<file path="src/rtl/fifo_wr_arbiter_pkg.sv">
// Shared types and helpers for the FIFO write-side arbiter.
// The word width default here must track the FIFO's own data width.
package fifo_wr_arbiter_pkg;

    localparam int FIFO_DATA_WIDTH = 8;
    localparam int MAX_REQ         = 8;

    typedef enum logic {
        ARB_IDLE = 1'b0,
        ARB_OWN  = 1'b1
    } arb_state_e;

    function automatic logic [MAX_REQ-1:0] onehot(input logic [2:0] index);
        logic [MAX_REQ-1:0] vec;
        vec        = '0;
        vec[index] = 1'b1;
        return vec;
    endfunction

endpackage

</file>
<file path="src/rtl/fifo_wr_arbiter_if.sv">
// Producer/FIFO-side bundle of the write arbiter: requests and data in, grant and FIFO write out.
interface fifo_wr_arbiter_if
    import fifo_wr_arbiter_pkg::*;
#(
    parameter int NUM_REQ    = 4,
    parameter int DATA_WIDTH = FIFO_DATA_WIDTH
);
    logic [NUM_REQ-1:0]            req;
    logic [NUM_REQ*DATA_WIDTH-1:0] req_data;
    logic                          full;
    logic [NUM_REQ-1:0]            gnt;
    logic [NUM_REQ-1:0]            ack;
    logic                          w_en;
    logic [DATA_WIDTH-1:0]         data_in;
    logic                          busy;

    modport master (
        output req, req_data, full,
        input  gnt, ack, w_en, data_in, busy
    );

    modport slave (
        input  req, req_data, full,
        output gnt, ack, w_en, data_in, busy
    );
endinterface

</file>
<file path="src/rtl/fifo_wr_arbiter_rr_pick.sv">
// Combinational round-robin picker: searches from last_i+1 upward with wrap,
// so the previous owner is considered last.
module rr_pick #(
    parameter int NUM_REQ = 4,
    parameter int IDX_W   = 2
) (
    input  logic [NUM_REQ-1:0] req_i,
    input  logic [IDX_W-1:0]   last_i,
    output logic               found_o,
    output logic [IDX_W-1:0]   winner_o
);

    logic [IDX_W:0] idx;

    // Walk from the farthest candidate to the nearest so the nearest hit wins.
    always_comb begin
        found_o  = 1'b0;
        winner_o = '0;
        idx      = '0;
        for (int k = NUM_REQ; k >= 1; k--) begin
            idx = {1'b0, last_i} + (IDX_W+1)'(k);
            if (idx >= (IDX_W+1)'(NUM_REQ)) begin
                idx = idx - (IDX_W+1)'(NUM_REQ);
            end
            if (req_i[idx[IDX_W-1:0]]) begin
                found_o  = 1'b1;
                winner_o = idx[IDX_W-1:0];
            end
        end
    end

endmodule

</file>
<file path="src/rtl/fifo_wr_arbiter.sv">
// Shares the FIFO write port between NUM_REQ producers: round-robin grant,
// burst locking up to MAX_BURST accepted words, and stalls while the FIFO is full.
module fifo_wr_arbiter
    import fifo_wr_arbiter_pkg::*;
#(
    parameter int NUM_REQ    = 4,
    parameter int DATA_WIDTH = FIFO_DATA_WIDTH,
    parameter int MAX_BURST  = 4,
    parameter int CNT_WIDTH  = 4
) (
    input  logic              wclk,
    input  logic              wrst_n,
    fifo_wr_arbiter_if.slave  bus
);

    localparam int IDX_W = (NUM_REQ > 1) ? $clog2(NUM_REQ) : 1;

    arb_state_e           state_q;
    logic [NUM_REQ-1:0]   gnt_q;
    logic                 busy_q;
    logic [IDX_W-1:0]     last_owner_q;
    logic [CNT_WIDTH-1:0] burst_cnt_q;

    logic [DATA_WIDTH-1:0] req_data_arr [NUM_REQ];
    logic                  owning;
    logic                  w_en;
    logic                  burst_last;
    logic                  release_ev;
    logic                  pick_found;
    logic [IDX_W-1:0]      pick_winner;

    generate
        for (genvar gi = 0; gi < NUM_REQ; gi++) begin : g_slice
            assign req_data_arr[gi] = bus.req_data[gi*DATA_WIDTH +: DATA_WIDTH];
        end
    endgenerate

    // While a grant is held, last_owner_q is the current owner.
    assign owning     = |gnt_q;
    assign w_en       = owning & bus.req[last_owner_q] & ~bus.full;
    assign burst_last = (burst_cnt_q == CNT_WIDTH'(MAX_BURST - 1));
    assign release_ev = owning & (~bus.req[last_owner_q] | (w_en & burst_last));

    // An owner that still requests is searched last, so it is regranted only when alone.
    rr_pick #(
        .NUM_REQ (NUM_REQ),
        .IDX_W   (IDX_W)
    ) u_rr_pick (
        .req_i    (bus.req),
        .last_i   (last_owner_q),
        .found_o  (pick_found),
        .winner_o (pick_winner)
    );

    assign bus.gnt     = gnt_q;
    assign bus.busy    = busy_q;
    assign bus.w_en    = w_en;
    assign bus.ack     = w_en ? gnt_q : '0;
    assign bus.data_in = owning ? req_data_arr[last_owner_q] : '0;

    always_ff @(posedge wclk or negedge wrst_n) begin
        if (!wrst_n) begin
            state_q      <= ARB_IDLE;
            gnt_q        <= '0;
            busy_q       <= 1'b0;
            last_owner_q <= IDX_W'(NUM_REQ - 1);
            burst_cnt_q  <= '0;
        end else begin
            case (state_q)
                ARB_IDLE: begin
                    if (pick_found) begin
                        state_q      <= ARB_OWN;
                        gnt_q        <= NUM_REQ'(onehot(3'(pick_winner)));
                        busy_q       <= 1'b1;
                        last_owner_q <= pick_winner;
                        burst_cnt_q  <= '0;
                    end
                end
                ARB_OWN: begin
                    if (release_ev) begin
                        if (pick_found) begin
                            gnt_q        <= NUM_REQ'(onehot(3'(pick_winner)));
                            last_owner_q <= pick_winner;
                            burst_cnt_q  <= '0;
                        end else begin
                            state_q     <= ARB_IDLE;
                            gnt_q       <= '0;
                            busy_q      <= 1'b0;
                            burst_cnt_q <= '0;
                        end
                    end else if (w_en) begin
                        burst_cnt_q <= burst_cnt_q + 1'b1;
                    end
                end
                default: begin
                    state_q <= ARB_IDLE;
                    gnt_q   <= '0;
                    busy_q  <= 1'b0;
                end
            endcase
        end
    end

endmodule

</file>
<file path="src/flat_wrapper.sv">
// flat-port wrapper written by rule: the top's interface ports become plain ports
module fifo_wr_arbiter_flat import fifo_wr_arbiter_pkg::*;
#(
    parameter int NUM_REQ    = 4,
    parameter int DATA_WIDTH = FIFO_DATA_WIDTH,
    parameter int MAX_BURST  = 4,
    parameter int CNT_WIDTH  = 4
)
  (wclk, wrst_n, bus_req, bus_req_data, bus_full, bus_gnt, bus_ack, bus_w_en, bus_data_in, bus_busy);
  fifo_wr_arbiter_if #(.NUM_REQ(NUM_REQ), .DATA_WIDTH(DATA_WIDTH)) bus_i ();
  input  logic wclk;
  input  logic wrst_n;
  input wire logic [$bits(bus_i.req)-1:0] bus_req;
  input wire logic [$bits(bus_i.req_data)-1:0] bus_req_data;
  input wire logic [$bits(bus_i.full)-1:0] bus_full;
  output wire logic [$bits(bus_i.gnt)-1:0] bus_gnt;
  output wire logic [$bits(bus_i.ack)-1:0] bus_ack;
  output wire logic [$bits(bus_i.w_en)-1:0] bus_w_en;
  output wire logic [$bits(bus_i.data_in)-1:0] bus_data_in;
  output wire logic [$bits(bus_i.busy)-1:0] bus_busy;
  assign bus_i.req = bus_req;
  assign bus_i.req_data = bus_req_data;
  assign bus_i.full = bus_full;
  assign bus_gnt = bus_i.gnt;
  assign bus_ack = bus_i.ack;
  assign bus_w_en = bus_i.w_en;
  assign bus_data_in = bus_i.data_in;
  assign bus_busy = bus_i.busy;
  fifo_wr_arbiter #(.NUM_REQ(NUM_REQ), .DATA_WIDTH(DATA_WIDTH), .MAX_BURST(MAX_BURST), .CNT_WIDTH(CNT_WIDTH)) u_core (.wclk(wclk), .wrst_n(wrst_n), .bus(bus_i));
endmodule
</file>
<file path="config.mk">
export PLATFORM = asap7
export DESIGN_NAME = fifo_wr_arbiter_flat
export DESIGN_NICKNAME = d
export VERILOG_FILES = /design/src/rtl/fifo_wr_arbiter_pkg.sv /design/src/rtl/fifo_wr_arbiter_if.sv /design/src/rtl/fifo_wr_arbiter_rr_pick.sv /design/src/rtl/fifo_wr_arbiter.sv /design/src/flat_wrapper.sv
export SDC_FILE = /design/constraint.sdc
export NUM_CORES = 1
export LEC_CHECK = 0
export ABC_AREA = 0
export BUFFER_PORTS_ARGS = -buffer_cell BUFx2_ASAP7_75t_R
export CAP_MARGIN = 20
export CORE_MARGIN = 1
export CORE_UTILIZATION = 50
export CORNER = BC
export DETAILED_ROUTE_END_ITERATION = 10
export PLACE_DENSITY_LB_ADDON = 0.12
export SLEW_MARGIN = 20
export SYNTH_ARGS = -nofsm -noshare
export SYNTH_HDL_FRONTEND = slang
export SYNTH_SLANG_ARGS = --single-unit
</file>
<file path="constraint.sdc">
# times in ps, capacitances in fF
create_clock -name wclk -period 270 [get_ports wclk]
set_input_delay 54 -clock wclk [delete_from_list [all_inputs] [get_ports wclk]]
set_output_delay 54 -clock wclk [all_outputs]
set_load 2 [all_outputs]
</file>
-- Yosys cells after proc, flatten, opt, wreduce, memory -nomap -nowiden
Index checks and enable logic that the tools add are counted.
- register bits: 12
- latch bits: 0
- memory bits (writable): 0
- memory bits (read-only): 0
- logic and storage cells: 92
- memories kept: 0
- add/sub/neg operators: 9
- multipliers: 0
- divide/modulo/power cells: 0
- $lt $le $gt $ge: 12
- equal/unequal tests: 5
- shift-type cells: 0
- multiplexer cells: 47
- bitwise logic cells: 9
- reduce and logical (&&, ||, !) cells: 5
- operators by type and width (cell ; number):
    2-to-1 mux 4 bit ; 7
    2-to-1 mux 8 bit ; 3
    2-to-1 mux 2 bit ; 10
    binary-select mux 8 bit (select 2 bit) ; 1
    case mux 4 bit (2 select lines) ; 2
    greater-or-equal comparator 3 bit (second input constant) ; 5
    < comparator 2 x 3 -> 1 bit (second input constant) ; 5
    2-to-1 mux 1 bit ; 15
    binary-select mux 1 bit (select 2 bit) ; 5
    subtractor 2 x 1 -> 2 bit (second input constant) ; 4
    adder 2 x 2 -> 3 bit (second input constant) ; 2
    adder 4 x 1 -> 4 bit (second input constant) ; 1
    AND 1 bit ; 4
    equality test 4 x 2 -> 1 bit (second input constant) ; 1
    < comparator 2 x 4 -> 1 bit (second input constant) ; 1
    inequality test 2 bit (second input constant) ; 2
    case mux 1 bit (2 select lines) ; 2
    case mux 2 bit (2 select lines) ; 1
    AND reduction 2 bit ; 2
    OR reduction 4 bit ; 1
    adder 2 x 1 -> 3 bit (second input constant) ; 1
    adder 2 x 3 -> 3 bit (second input constant) ; 1
    inequality test 3 bit (second input constant) ; 1
    inverter 1 bit ; 3
    other kinds (7) ; 7

-- Logic depth before layout (Yosys ltp)
Gate-level depths: netlist of the first run.
- word-level depth: 16
- depth in mapped cells: 6
- depth with buffers taken out: 6

-- By module
From an unflattened synthesis of the first run, not the netlist that was laid out.
- cell total of the unflattened synthesis: 151
- area, all modules: 17.263 um^2
- modules (own cells, without submodules) (module ; instances ; cells each ; area an instance (um^2) ; sequential area each (um^2)):
    fifo_wr_arbiter ; 1 ; 135 ; 15.965 ; 4.549
    rr_pick ; 1 ; 16 ; 1.298 ; 0.000

-- Least setup slack after synthesis of the first run
OpenSTA, ideal clock, no wires.
- kind: reg2out
- from: register u_core.last_owner_q[0]
- to: output port bus_data_in[0]
- data arrival time: 177.0 ps
- slack: 39.0 ps
- stages on the path, launching flop included: 7
- cells stage by stage: DFFASRHQNx1 BUFx2 INVx2 BUFx2 AO21x1 OR2x2 OA211x2
- longest elaborated chain between the ends: 5
- ends and longest elaborated chain (item ; RTL line ; text):
    start, declared ; fifo_wr_arbiter.sv:21 ; logic [IDX_W-1:0] last_owner_q;
    start signal, assigned ; fifo_wr_arbiter.sv:66 ; last_owner_q <= IDX_W'(NUM_REQ - 1);
    start signal, assigned ; fifo_wr_arbiter.sv:75 ; last_owner_q <= pick_winner;
    start signal, assigned ; fifo_wr_arbiter.sv:83 ; last_owner_q <= pick_winner;
    inverter 2 -> 3 bit (implied by the code) ; fifo_wr_arbiter.sv:59 ; assign bus.data_in = owning ? req_data_arr[last_owner_q] : '0;
    binary-select mux 8 bit (select 2 bit) ; fifo_wr_arbiter.sv:59 ;
    2-to-1 mux 8 bit (implied by the code) (2 in series) ; fifo_wr_arbiter.sv:59 ;
    2-to-1 mux 8 bit ; fifo_wr_arbiter.sv:59 ;
    end, declared ; flat_wrapper.sv:19 ; output wire logic [$bits(bus_i.data_in)-1:0] bus_data_in;
No other way between the ends. The select of a mux whose other input is x is not followed.

-- Worst setup path after layout of the first run
- from: register u_core.last_owner_q[0]
- to: output port bus_ack[0]
- longest elaborated chain between the ends: 5
- ends and longest elaborated chain (item ; RTL line ; text):
    binary-select mux 1 bit (select 2 bit) ; fifo_wr_arbiter.sv:40 ; assign w_en = owning & bus.req[last_owner_q] & ~bus.full;
    2-to-1 mux 1 bit (implied by the code) ; fifo_wr_arbiter.sv:40 ;
    AND 1 bit (2 in series) ; fifo_wr_arbiter.sv:40 ;
    2-to-1 mux 4 bit ; fifo_wr_arbiter.sv:58 ; assign bus.ack = w_en ? gnt_q : '0;
    end, declared ; flat_wrapper.sv:17 ; output wire logic [$bits(bus_i.ack)-1:0] bus_ack;
No other way between the ends. The select of a mux whose other input is x is not followed.

==> metrics.md, run 1 <==
| Metric | Value |
|---|---|
| Iter 0 DRT Violations | 34 |
| Deepest clock path buffer count | 2 |
| Critical path required time | 216 ps |
| Total Routing Usage GR | 7.89% |
| Synth Flop Type | DFFASRHQNx1 |
| Final WL | 406 um |
| Max Used Layer | M5 |
| Startpoint Class | register |
| First-pass DRT Iterations | 2 |
| M2 Wirelength | 144 um |
| Max_cap viols | 0 |
| Root buf cell | BUFx2 |
| Vias in the first global route | 1,642 |
| Cells after Synth | 155 |
| RSZ-0062 raised after global routing | false |
| Area grow syn2layout | 33.3% |
| Vias per cell | 6.22 |
| Final Hold Viols | 0 |
| Worst Max-Slew Pin Slew | 63.5 ps |
| Fraction of registers with async set/reset | 100% |
| Reg-to-Reg Start | u_core.last_owner_q[0] |
| Min-Delay Path Class | in2async |
| Via count | 1,673 |
| Static Leak | 14.0 nW |
| Boundary Pins | 57 |
| Crit path DAT | 205 ps |
| Worst IR Drop VDD | 6.66 mV |
| Htree depth | 1 |
| Period utilization | 95.7% |
| Die width | 8.06 um |
| Worst-skew pair later-pin latency | 31 ps |
| Total clock sinks | 12 |
| Place WS | 19.1 ps |
| First-pass GRT wire length | 673 um |
| Cell variety after synth | 37 |
| Largest net degree at the start of global routing | 19 |
| Cts hold-fix bufs | 0 |
| DRC | 0 |
| Relative slew margins | 80.2% |
| GP Congestion | 0.514 |
| Skew final | 2.27 ps |
| Final setup margin | 11.5 ps |
| DRT antenna net count | 0 |
| Count of state elements after synthesis | 12 |
| Layout Nets | 265 |
| Setup tns final | 0 ps |
| CP startpoint | u_core.last_owner_q[0] |
| Die area | 65.0 um2 |
| Ys Warns | 1 |
| Share of cells above drive strength 1 | 58.7% |
| Outcome | completed |
| Power per Cell Area | 30,600 nW/um2 |
| Mean Syn Cell Area | 0.119 um2 |
| Starting Density | 51.6% |
| Slew Viols, Final | 0 |
| IO Port Bufs | 56 |
| Cell Area, Placed | 23.8 um2 |
| Reg clk slew, reported paths | 15 ps |
| DR WL M3 | 184 um |
| Die Ht | 8.06 um |
| Fill cells | 202 |
| Crit end category | output port |
| Design area | 24.5 um2 |
| Crit path max fanout | 7 |
| CTS buffer count | 3 |
| Tmin final | 259 ps |
| Seq/Total Area, Yosys | 24.8% |
| CTS tree | built |
| Synthesized cell area | 18.4 um2 |
| Final Power | 0.750 mW |
| Routed length per placed instance | 1.51 um |
| Num rows | 22 |
| Peak Freq | 3.87 GHz |
| Core area | 35.6 um2 |
| Path type of the worst setup path | reg2out |
| Antenna diodes | 0 |
| # setup viols final | 0 |
| GR Overflow Total | 0 |
| Final HPWL DP | 340 um |
| M4 wire length | 42 um |
## sequential cells by signal, indices dropped and copies added, names as in the netlist
signal               count
u_core.state_q           1
u_core.bus.busy          1
u_core.burst_cnt_q       4
u_core.last_owner_q      2
u_core.bus.gnt           4
## Yosys cell counts (all sizes together), types with 3 or more instances
library cell,n,area share (%)
AND4,4,2.3
INV,20,5.7
BUF,7,3.6
AND2,23,11
NAND2,6,2.9
AO21,22,10
OAI21,4,2.5
OR4,3,1.7
NOR2,3,1.4
OR3,3,1.4
AND3,4,1.9
OA211,12,7.6
DFFASRHQN,12,25
OR2,12,5.7
## cell usage in the layout, fill, tap and decap left out, drive strengths merged, types with 3 or more instances in the layout
| cell | synthesis | final |
|---|---|---|
| NOR2 | 3 | 3 |
| INV | 20 | 20 |
| AO21 | 22 | 22 |
| OA211 | 12 | 12 |
| BUF | 7 | 66 |
| AND4 | 4 | 4 |
| OR4 | 3 | 3 |
| OR3 | 3 | 3 |
| OR2 | 12 | 12 |
| OAI21 | 4 | 4 |
| DFFASRHQN | 12 | 12 |
| NAND2 | 6 | 6 |
| AND2 | 23 | 23 |
| AND3 | 4 | 4 |
| TIEHI | 1 | 12 |
## critical path, cell delays in order (launching register included)
cell and delay [ps]:
DFFASRHQNx1 44, BUFx3 21, NAND2x1 7, OA211x2 30, OR3x1 29, INVx3 11
AND2x2 16, BUFx2 14
## per-stage QoR
| step | hold WS, ps | instances | util, % |
|---|---|---|---|
| CTS | 24.8 | 267 | 68.3 |
| floorplan | 28.2 | 166 | - |
| detailed placement | 40.1 | 262 | 66.9 |
| finish | 24.6 | 269 | 68.8 |
| global placement | 39.9 | 262 | 66.9 |
| global route | 24.5 | 269 | 68.8 |
## final timing paths
kind	to	slack (ps)	cells after the start
worst max-delay path	bus_ack[0]	11	7
worst min register to register	u_core.burst_cnt_q[3]	40	1
worst min-delay path	u_core.burst_cnt_q[2]	25	1
max in group asynchronous	u_core.last_owner_q[0]	221	1
min in group wclk	u_core.burst_cnt_q[3]	40	1
worst max register to register	u_core.burst_cnt_q[1]	44	9
## layout make-up
cell class | count | area (um2) | share of cell area, %
multi-input combinational | 115 | 12.1 | 49.3
tap | 44 | 1.28 | 5.24
timing repair buffer | 62 | 4.61 | 18.8
clock buffer | 4 | 0.394 | 1.61
sequential | 12 | 4.55 | 18.6
inverter | 20 | 1.06 | 4.35
tie | 12 | 0.525 | 2.14
## cell families (layout without fill, tap and decap cells)
logic type / after synthesis / count (layout) / synth area share (%)
flip-flops: 12 / 12 / 24.8
AO/OA/AOI/OAI: 55 / 55 / 35.6
AND/OR/NAND/NOR: 60 / 60 / 30.2
buffers and inverters: 27 / 86 / 9.29
other: 1 / 12 / 0.238
## per-layer routing
metal | GRT usage, % | vias up
M1 | - | 677
M2 | 16.2 | 855
M3 | 15.2 | 106
M4 | 3.34 | 35
M5 | 4.16 | 0
M6 | 0 | 0
M7 | 0 | -
## power by group
group | total [mW] | internal, mW | switching, mW
logic | 0.567 | 0.300 | 0.267
clock network | 0.0533 | 0.0314 | 0.0218
registers | 0.129 | 0.0987 | 0.0308
total | 0.750 | 0.430 | 0.320
## timing repair
item                       4_1_cts  5_1_grt
setup buffers                    1        2
pin swaps                        0        1
resized for setup                0        1
setup endpoints to repair        8        4
(Power assumes the default switching activity.)
==> run 2: changes to the inputs <==
==> constraint.sdc (replaced) <==
# times in ps, capacitances in fF
create_clock -name wclk -period 270 [get_ports wclk]
set_input_delay 27 -clock wclk [delete_from_list [all_inputs] [get_ports wclk]]
set_output_delay 27 -clock wclk [all_outputs]
set_load 2 [all_outputs]
==> run 2 against run 1 <==
Die area did not move. Power shrank 1.7%. Register-to-register slack gained 16 ps. Largest cell class unchanged.
==> metrics.md, run 2 (synthesized netlist as in run 1, its figures left out) <==
| Metric | Value |
|---|---|
| Num rows | 22 (unchanged) |
| Comb power frac | 73.8% (-1.8 points) |
| RSZ-0062 raised after global routing | false |
| Setup tns final | 0 ps (unchanged) |
| Routed length per placed instance | 1.52 um (+1.0%) |
| # setup viols final | 0 (unchanged) |
| Crit path DAT | 222 ps (+17 ps) |
| DRC | 0 (unchanged) |
| Design area | 24.3 um2 (-0.83%) |
| Starting Density | 51.6% (unchanged) |
| Postcts setup bufs | 0 (-1) |
| Die Ht | 8.06 um (unchanged) |
| Final WL | 407 um (+0.25%) |
| Deepest clock path buffer count | 2 (unchanged) |
| Die area | 65.0 um2 (unchanged) |
| Vias per cell | 6.25 (+0.51%) |
| Cell Area, Placed | 23.8 um2 (unchanged) |
| Switch Pwr | 0.316 mW (-1.1%) |
| Antenna diodes | 0 (unchanged) |
| Relative slew margins | 80.2% (about the same) |
| CTS buffer count | 3 (unchanged) |
| Skew final | 1.83 ps (-0.433 ps) |
| Largest net degree at the start of global routing | 19 (unchanged) |
| Min-Delay Path Class | in2async |
| IO Port Bufs | 56 (unchanged) |
| Peak Freq | 4.02 GHz (+4.0%) |
| Reg2reg path depth | 6 (-3) |
| Max_cap viols | 0 (unchanged) |
| Clock Power Share | 7.4% (+0.3 points) |
| Layout Nets | 263 (-0.75%) |
| GR Overflow Total | 0 (unchanged) |
| Reg clk slew, reported paths | 17 ps (about the same) |
| M4 wire length | 38 um (-9.5%) |
| Crit end category | output port |
| Tmin final | 249 ps (-9.87 ps) |
| Worst IR Drop VDD | 6.54 mV (-1.8%) |
| Final HPWL DP | 336 um (-1.1%) |
| Power per Cell Area | 30,400 nW/um2 (-0.83%) |
| Startpoint Class | register |
| First-pass DRT Iterations | 3 (+1) |
| Path type of the worst setup path | reg2out |
| Sequential Power Share | 18.8% (+1.5 points) |
| Reg2Reg Setup Slack | 60 ps (+16 ps) |
| Place WS | 57.2 ps (+38.1 ps) |
| Total Routing Usage GR | 7.87% (-0.026 points) |
| DRT antenna net count | 0 (unchanged) |
| Critical path required time | 243 ps (+27 ps) |
| Htree depth | 1 (unchanged) |
| Share of cells above drive strength 1 | 58.3% (-0.37 points) |
| Final setup margin | 21.4 ps (+9.87 ps) |
| CTS tree | built |
| Static Leak | 13.8 nW (-1.4%) |
| Reg-to-Reg Start | u_core.last_owner_q[1] |
| Total clock sinks | 12 (unchanged) |
| Die width | 8.06 um (unchanged) |
| DR WL M3 | 186 um (+1.1%) |
| Commonest non-fill, non-tap cell in the layout | BUFx2 |
| Final Hold Viols | 0 (unchanged) |
| Iter 0 DRT Violations | 49 (+44%) |
| Final Power | 0.738 mW (-1.7%) |
| Crit path max fanout | 16 (+9) |
| Outcome | completed |
| Most frequent cells in the layout | BUFx2, AND2x2, AO21x1 |
| Worst-skew pair later-pin latency | 30 ps (about the same) |
| Worst flop-to-flop path endpoint | u_core.burst_cnt_q[1] |
| Internal power | 0.422 mW (-2.1%) |
| Boundary Pins | 57 (unchanged) |
| Core area | 35.6 um2 (unchanged) |
| Vias in the first global route | 1,654 (+0.73%) |
| Area grow syn2layout | 32.2% |
| First-pass GRT wire length | 684 um (+1.6%) |
| Slew Viols, Final | 0 (unchanged) |
| Max Used Layer | M5 |
| Root buf cell | BUFx2 |
| Worst Max-Slew Pin Slew | 63.3 ps (-0.153 ps) |
| M2 Wirelength | 150 um (+4.2%) |
| Period utilization | 92.1% (-3.7 points) |
| GP Congestion | 0.502 (-2.3%) |
| Via count | 1,669 (-0.24%) |
| Switching share of power | 42.8% (+0.23 points) |
run 2: changes by cell type in the layout (fill, tap and decap cells not counted):
| cell | previous run | this run |
|---|---|---|
| INVx3 | 4 | 3 |
| BUFx2 | 59 | 60 |
| INVx2 | 2 | 3 |
| BUFx3 | 6 | 3 |
run 2: layout make-up:
| class | instances | area (um2) |
|---|---|---|
| clock buffer | 4 | 0.394 |
| fill | 219 | 11.3 |
| inverter | 20 | 1.05 |
| multi-input combinational | 115 | 12.1 |
| sequential | 12 | 4.55 |
| tap | 44 | 1.28 |
| tie | 12 | 0.525 |
| timing repair buffer | 60 | 4.42 |
run 2: power by group through the flow:
| stage | Sequential, mW | Combinational (mW) | Clock [mW] |
|---|---|---|---|
| floorplan | 0.131 | 0.460 | 0 |
| global placement | 0.139 | 0.541 | 0 |
| detailed placement | 0.140 | 0.547 | 0 |
| CTS | 0.138 | 0.548 | 0.0552 |
| global route | 0.140 | 0.571 | 0.0570 |
| finish | 0.138 | 0.545 | 0.0544 |
run 2: how the worst max path moves through the flow:
stage | startpoint | endpoint | slack, ps | depth (start not counted)
floorplan | u_core.last_owner_q[0] | bus_data_in[0] | 66 | 6
finish | u_core.last_owner_q[0] | bus_data_in[1] | 21 | 6
global route | u_core.last_owner_q[1] | bus_ack[1] | 15 | 6
global placement | u_core.last_owner_q[0] | bus_data_in[7] | 60 | 6
detailed placement | u_core.last_owner_q[0] | bus_data_in[1] | 57 | 6
CTS | u_core.last_owner_q[0] | bus_data_in[1] | 22 | 6
run 2: worst max-delay path, stage by stage, from the launching register on:
cell and delay [ps]:
DFFASRHQNx1 66, BUFx3 32, AND2x2 20, AO21x1 15, OR2x2 16, OA211x2 24
BUFx2 16
run 2: per-layer routing:
metal,vias to the layer above,global-route usage [%]
M1,673,-
M2,854,17.0
M3,107,14.7
M4,35,3.08
M5,0,3.90
M6,0,0
M7,-,0
run 2: timing repair:
item / 4_1_cts / 5_1_grt
endpoints found under the hold margin: 10 / 0
resized for setup: 0 / 0
hold buffers: 1 / 0
run 2: through the flow:
stage / std cells / hold slack, ps / utilization [%]
after floorplan: 166 / 1.21 / -
after global placement: 262 / 31.3 / 66.9
after detailed placement: 262 / 31.3 / 66.9
after CTS: 267 / 8.80 / 68.2
after global routing: 267 / 9.13 / 68.2
final: 267 / 8.75 / 68.2
==> run 3: changes to the inputs <==
Settings changed: REMOVE_ABC_BUFFERS from default to 1.
==> run 3 against run 2 <==
Via count grew 2.1%. Clock power shrank 34%. Setup slack gained 4.1 ps. Critical path depth grew 1. Largest power group unchanged. Global-route usage grew 0.078 points. Power shrank 2.2%. Critical endpoint is now bus_ack[1].
==> metrics.md, run 3 (synthesized netlist as in run 1, its figures left out) <==
| Metric | Value |
|---|---|
| Outcome | completed |
| Vias in the first global route | 1,629 (-1.5%) |
| Boundary Pins | 57 (unchanged) |
| Worst Max-Slew Pin Slew | 61.0 ps (-2.35 ps) |
| Die width | 8.06 um (unchanged) |
| First-pass GRT wire length | 689 um (+0.73%) |
| Postcts setup bufs | 0 (unchanged) |
| Layout Nets | 263 (unchanged) |
| CTS tree | built |
| Crit path cell chain | BUFx3 > NAND2x1 > OA211x2 > OR3x1 > INVx3 > AND2x2 > BUFx2 |
| Num rows | 22 (unchanged) |
| Hold WS | 9.43 ps (+0.683 ps) |
| Core area | 35.6 um2 (unchanged) |
| Final WL | 411 um (+0.98%) |
| Static Leak | 13.6 nW (-1.1%) |
| Final HPWL DP | 348 um (+3.5%) |
| Crit end category | output port |
| IO Port Bufs | 56 (unchanged) |
| Total clock sinks | 12 (unchanged) |
| Worst IR Drop VDD | 6.94 mV (+6.1%) |
| CTS buffer count | 3 (unchanged) |
| Worst-skew pair later-pin latency | 30 ps (about the same) |
| Min-Delay Path Class | in2async |
| Critical path required time | 243 ps (about the same) |
| Vias per cell | 6.41 (+2.5%) |
| Max_cap viols | 0 (unchanged) |
| Deepest clock path buffer count | 2 (unchanged) |
| Starting Density | 51.6% (unchanged) |
| Die area | 65.0 um2 (unchanged) |
| Slew Viols, Final | 0 (unchanged) |
| Via count | 1,704 (+2.1%) |
| Final Hold Viols | 0 (unchanged) |
| Largest net degree at the start of global routing | 25 (+6) |
| PostCTS Resize Cnt | 0 (unchanged) |
| Relative slew margins | 80.9% (+0.73 points) |
| Family with the most delay on the worst path | buffers and inverters |
| Peak Freq | 4.09 GHz (+1.7%) |
| Area grow syn2layout | 31.3% |
| Antenna diodes | 0 (unchanged) |
| Crit path max fanout | 24 (+8) |
| Startpoint Class | register |
| Reg clk slew, reported paths | 15 ps (-2 ps) |
| First-pass DRT Iterations | 2 (-1) |
| Power per Cell Area | 29,900 nW/um2 (-1.5%) |
| Crit path DAT | 218 ps (-4 ps) |
| Skew final | 1.81 ps (-0.0239 ps) |
| Reg2Reg Setup Slack | 63 ps (+2 ps) |
| Tmin final | 245 ps (-4.11 ps) |
| Period utilization | 90.6% (-1.5 points) |
| Critical-path top delay cell | DFFASRHQNx1 |
| Most frequent cells in the layout | BUFx2, AND2x2, AO21x1 |
| GR Overflow Total | 0 (unchanged) |
| Share of cells above drive strength 1 | 58.1% (-0.19 points) |
| GP Congestion | 0.530 (+5.5%) |
| Htree depth | 1 (unchanged) |
| DRT antenna net count | 0 (unchanged) |
| Slowest cell delay on critical path | 40 ps (-26 ps) |
| Root buf cell | BUFx2 |
| Cts hold-fix bufs | 1 (unchanged) |
| Fill cells | 222 (+1.4%) |
| Commonest non-fill, non-tap cell in the layout | BUFx2 |
| Bufs and invs on worst path | 3 (+1) |
| # setup viols final | 0 (unchanged) |
| Path type of the worst setup path | reg2out |
| Final Util | 67.7% (-0.49 points) |
| Setup tns final | 0 ps (unchanged) |
| Final Power | 0.721 mW (-2.2%) |
| DRC | 0 (unchanged) |
| Routed length per placed instance | 1.55 um (+1.4%) |
| Total Routing Usage GR | 7.95% (+0.078 points) |
| Iter 0 DRT Violations | 20 (-59%) |
| Die Ht | 8.06 um (unchanged) |
| RSZ-0062 raised after global routing | false |
==> run 3: cell types whose count changed in the layout (fill, tap and decap cells not counted), sizes merged <==
cell,delta
BUF,-1
==> run 3: metal layers <==
layer	share of wire (%)	vias to the layer above	global-route usage, %	routed length [um]
M1	-	672	-	-
M2	36	873	16.8	146
M3	47	124	15.1	192
M4	9.7	35	3.52	40
M5	7.5	0	3.64	31
M6	0	0	0	0
M7	0	-	0	0
==> run 3: final timing paths <==
path,startpoint,end,cells after the start
max,u_core.last_owner_q[0],bus_ack[1],7
min,wrst_n,u_core.bus.busy,2
max reg2reg,u_core.last_owner_q[0],u_core.burst_cnt_q[1],7
min reg2reg,u_core.burst_cnt_q[3],u_core.burst_cnt_q[3],1
max in group asynchronous,wrst_n,u_core.last_owner_q[1],2
min in group wclk,bus_req[2],u_core.bus.gnt[1],5
==> run 3: report_power, final <==
| group | switching [mW] | total [mW] | internal (mW) |
|---|---|---|---|
| registers | 0.0312 | 0.130 | 0.0988 |
| clock network | 0.0207 | 0.0358 | 0.0150 |
| logic | 0.264 | 0.555 | 0.291 |
==> run 3: layout make-up <==
type | count | area, um2 | area share (%)
inverters | 20 | 1.05 | 4.35
well taps | 44 | 1.28 | 5.32
flip-flops and latches | 12 | 4.55 | 18.9
tie cells | 12 | 0.525 | 2.18
multi-input cells | 115 | 12.1 | 50.1
repair buffers | 60 | 4.42 | 18.3
clock buffers | 3 | 0.219 | 0.907
==> run 3: per-stage QoR <==
step	area [um2]	setup WS, ps	instances
final	24.1	25.5	266
after global routing	24.1	17.2	266
after CTS	24.1	25.5	266
after detailed placement	23.8	60.0	262
after global placement	23.8	63.5	262
after floorplan	18.2	49.8	159
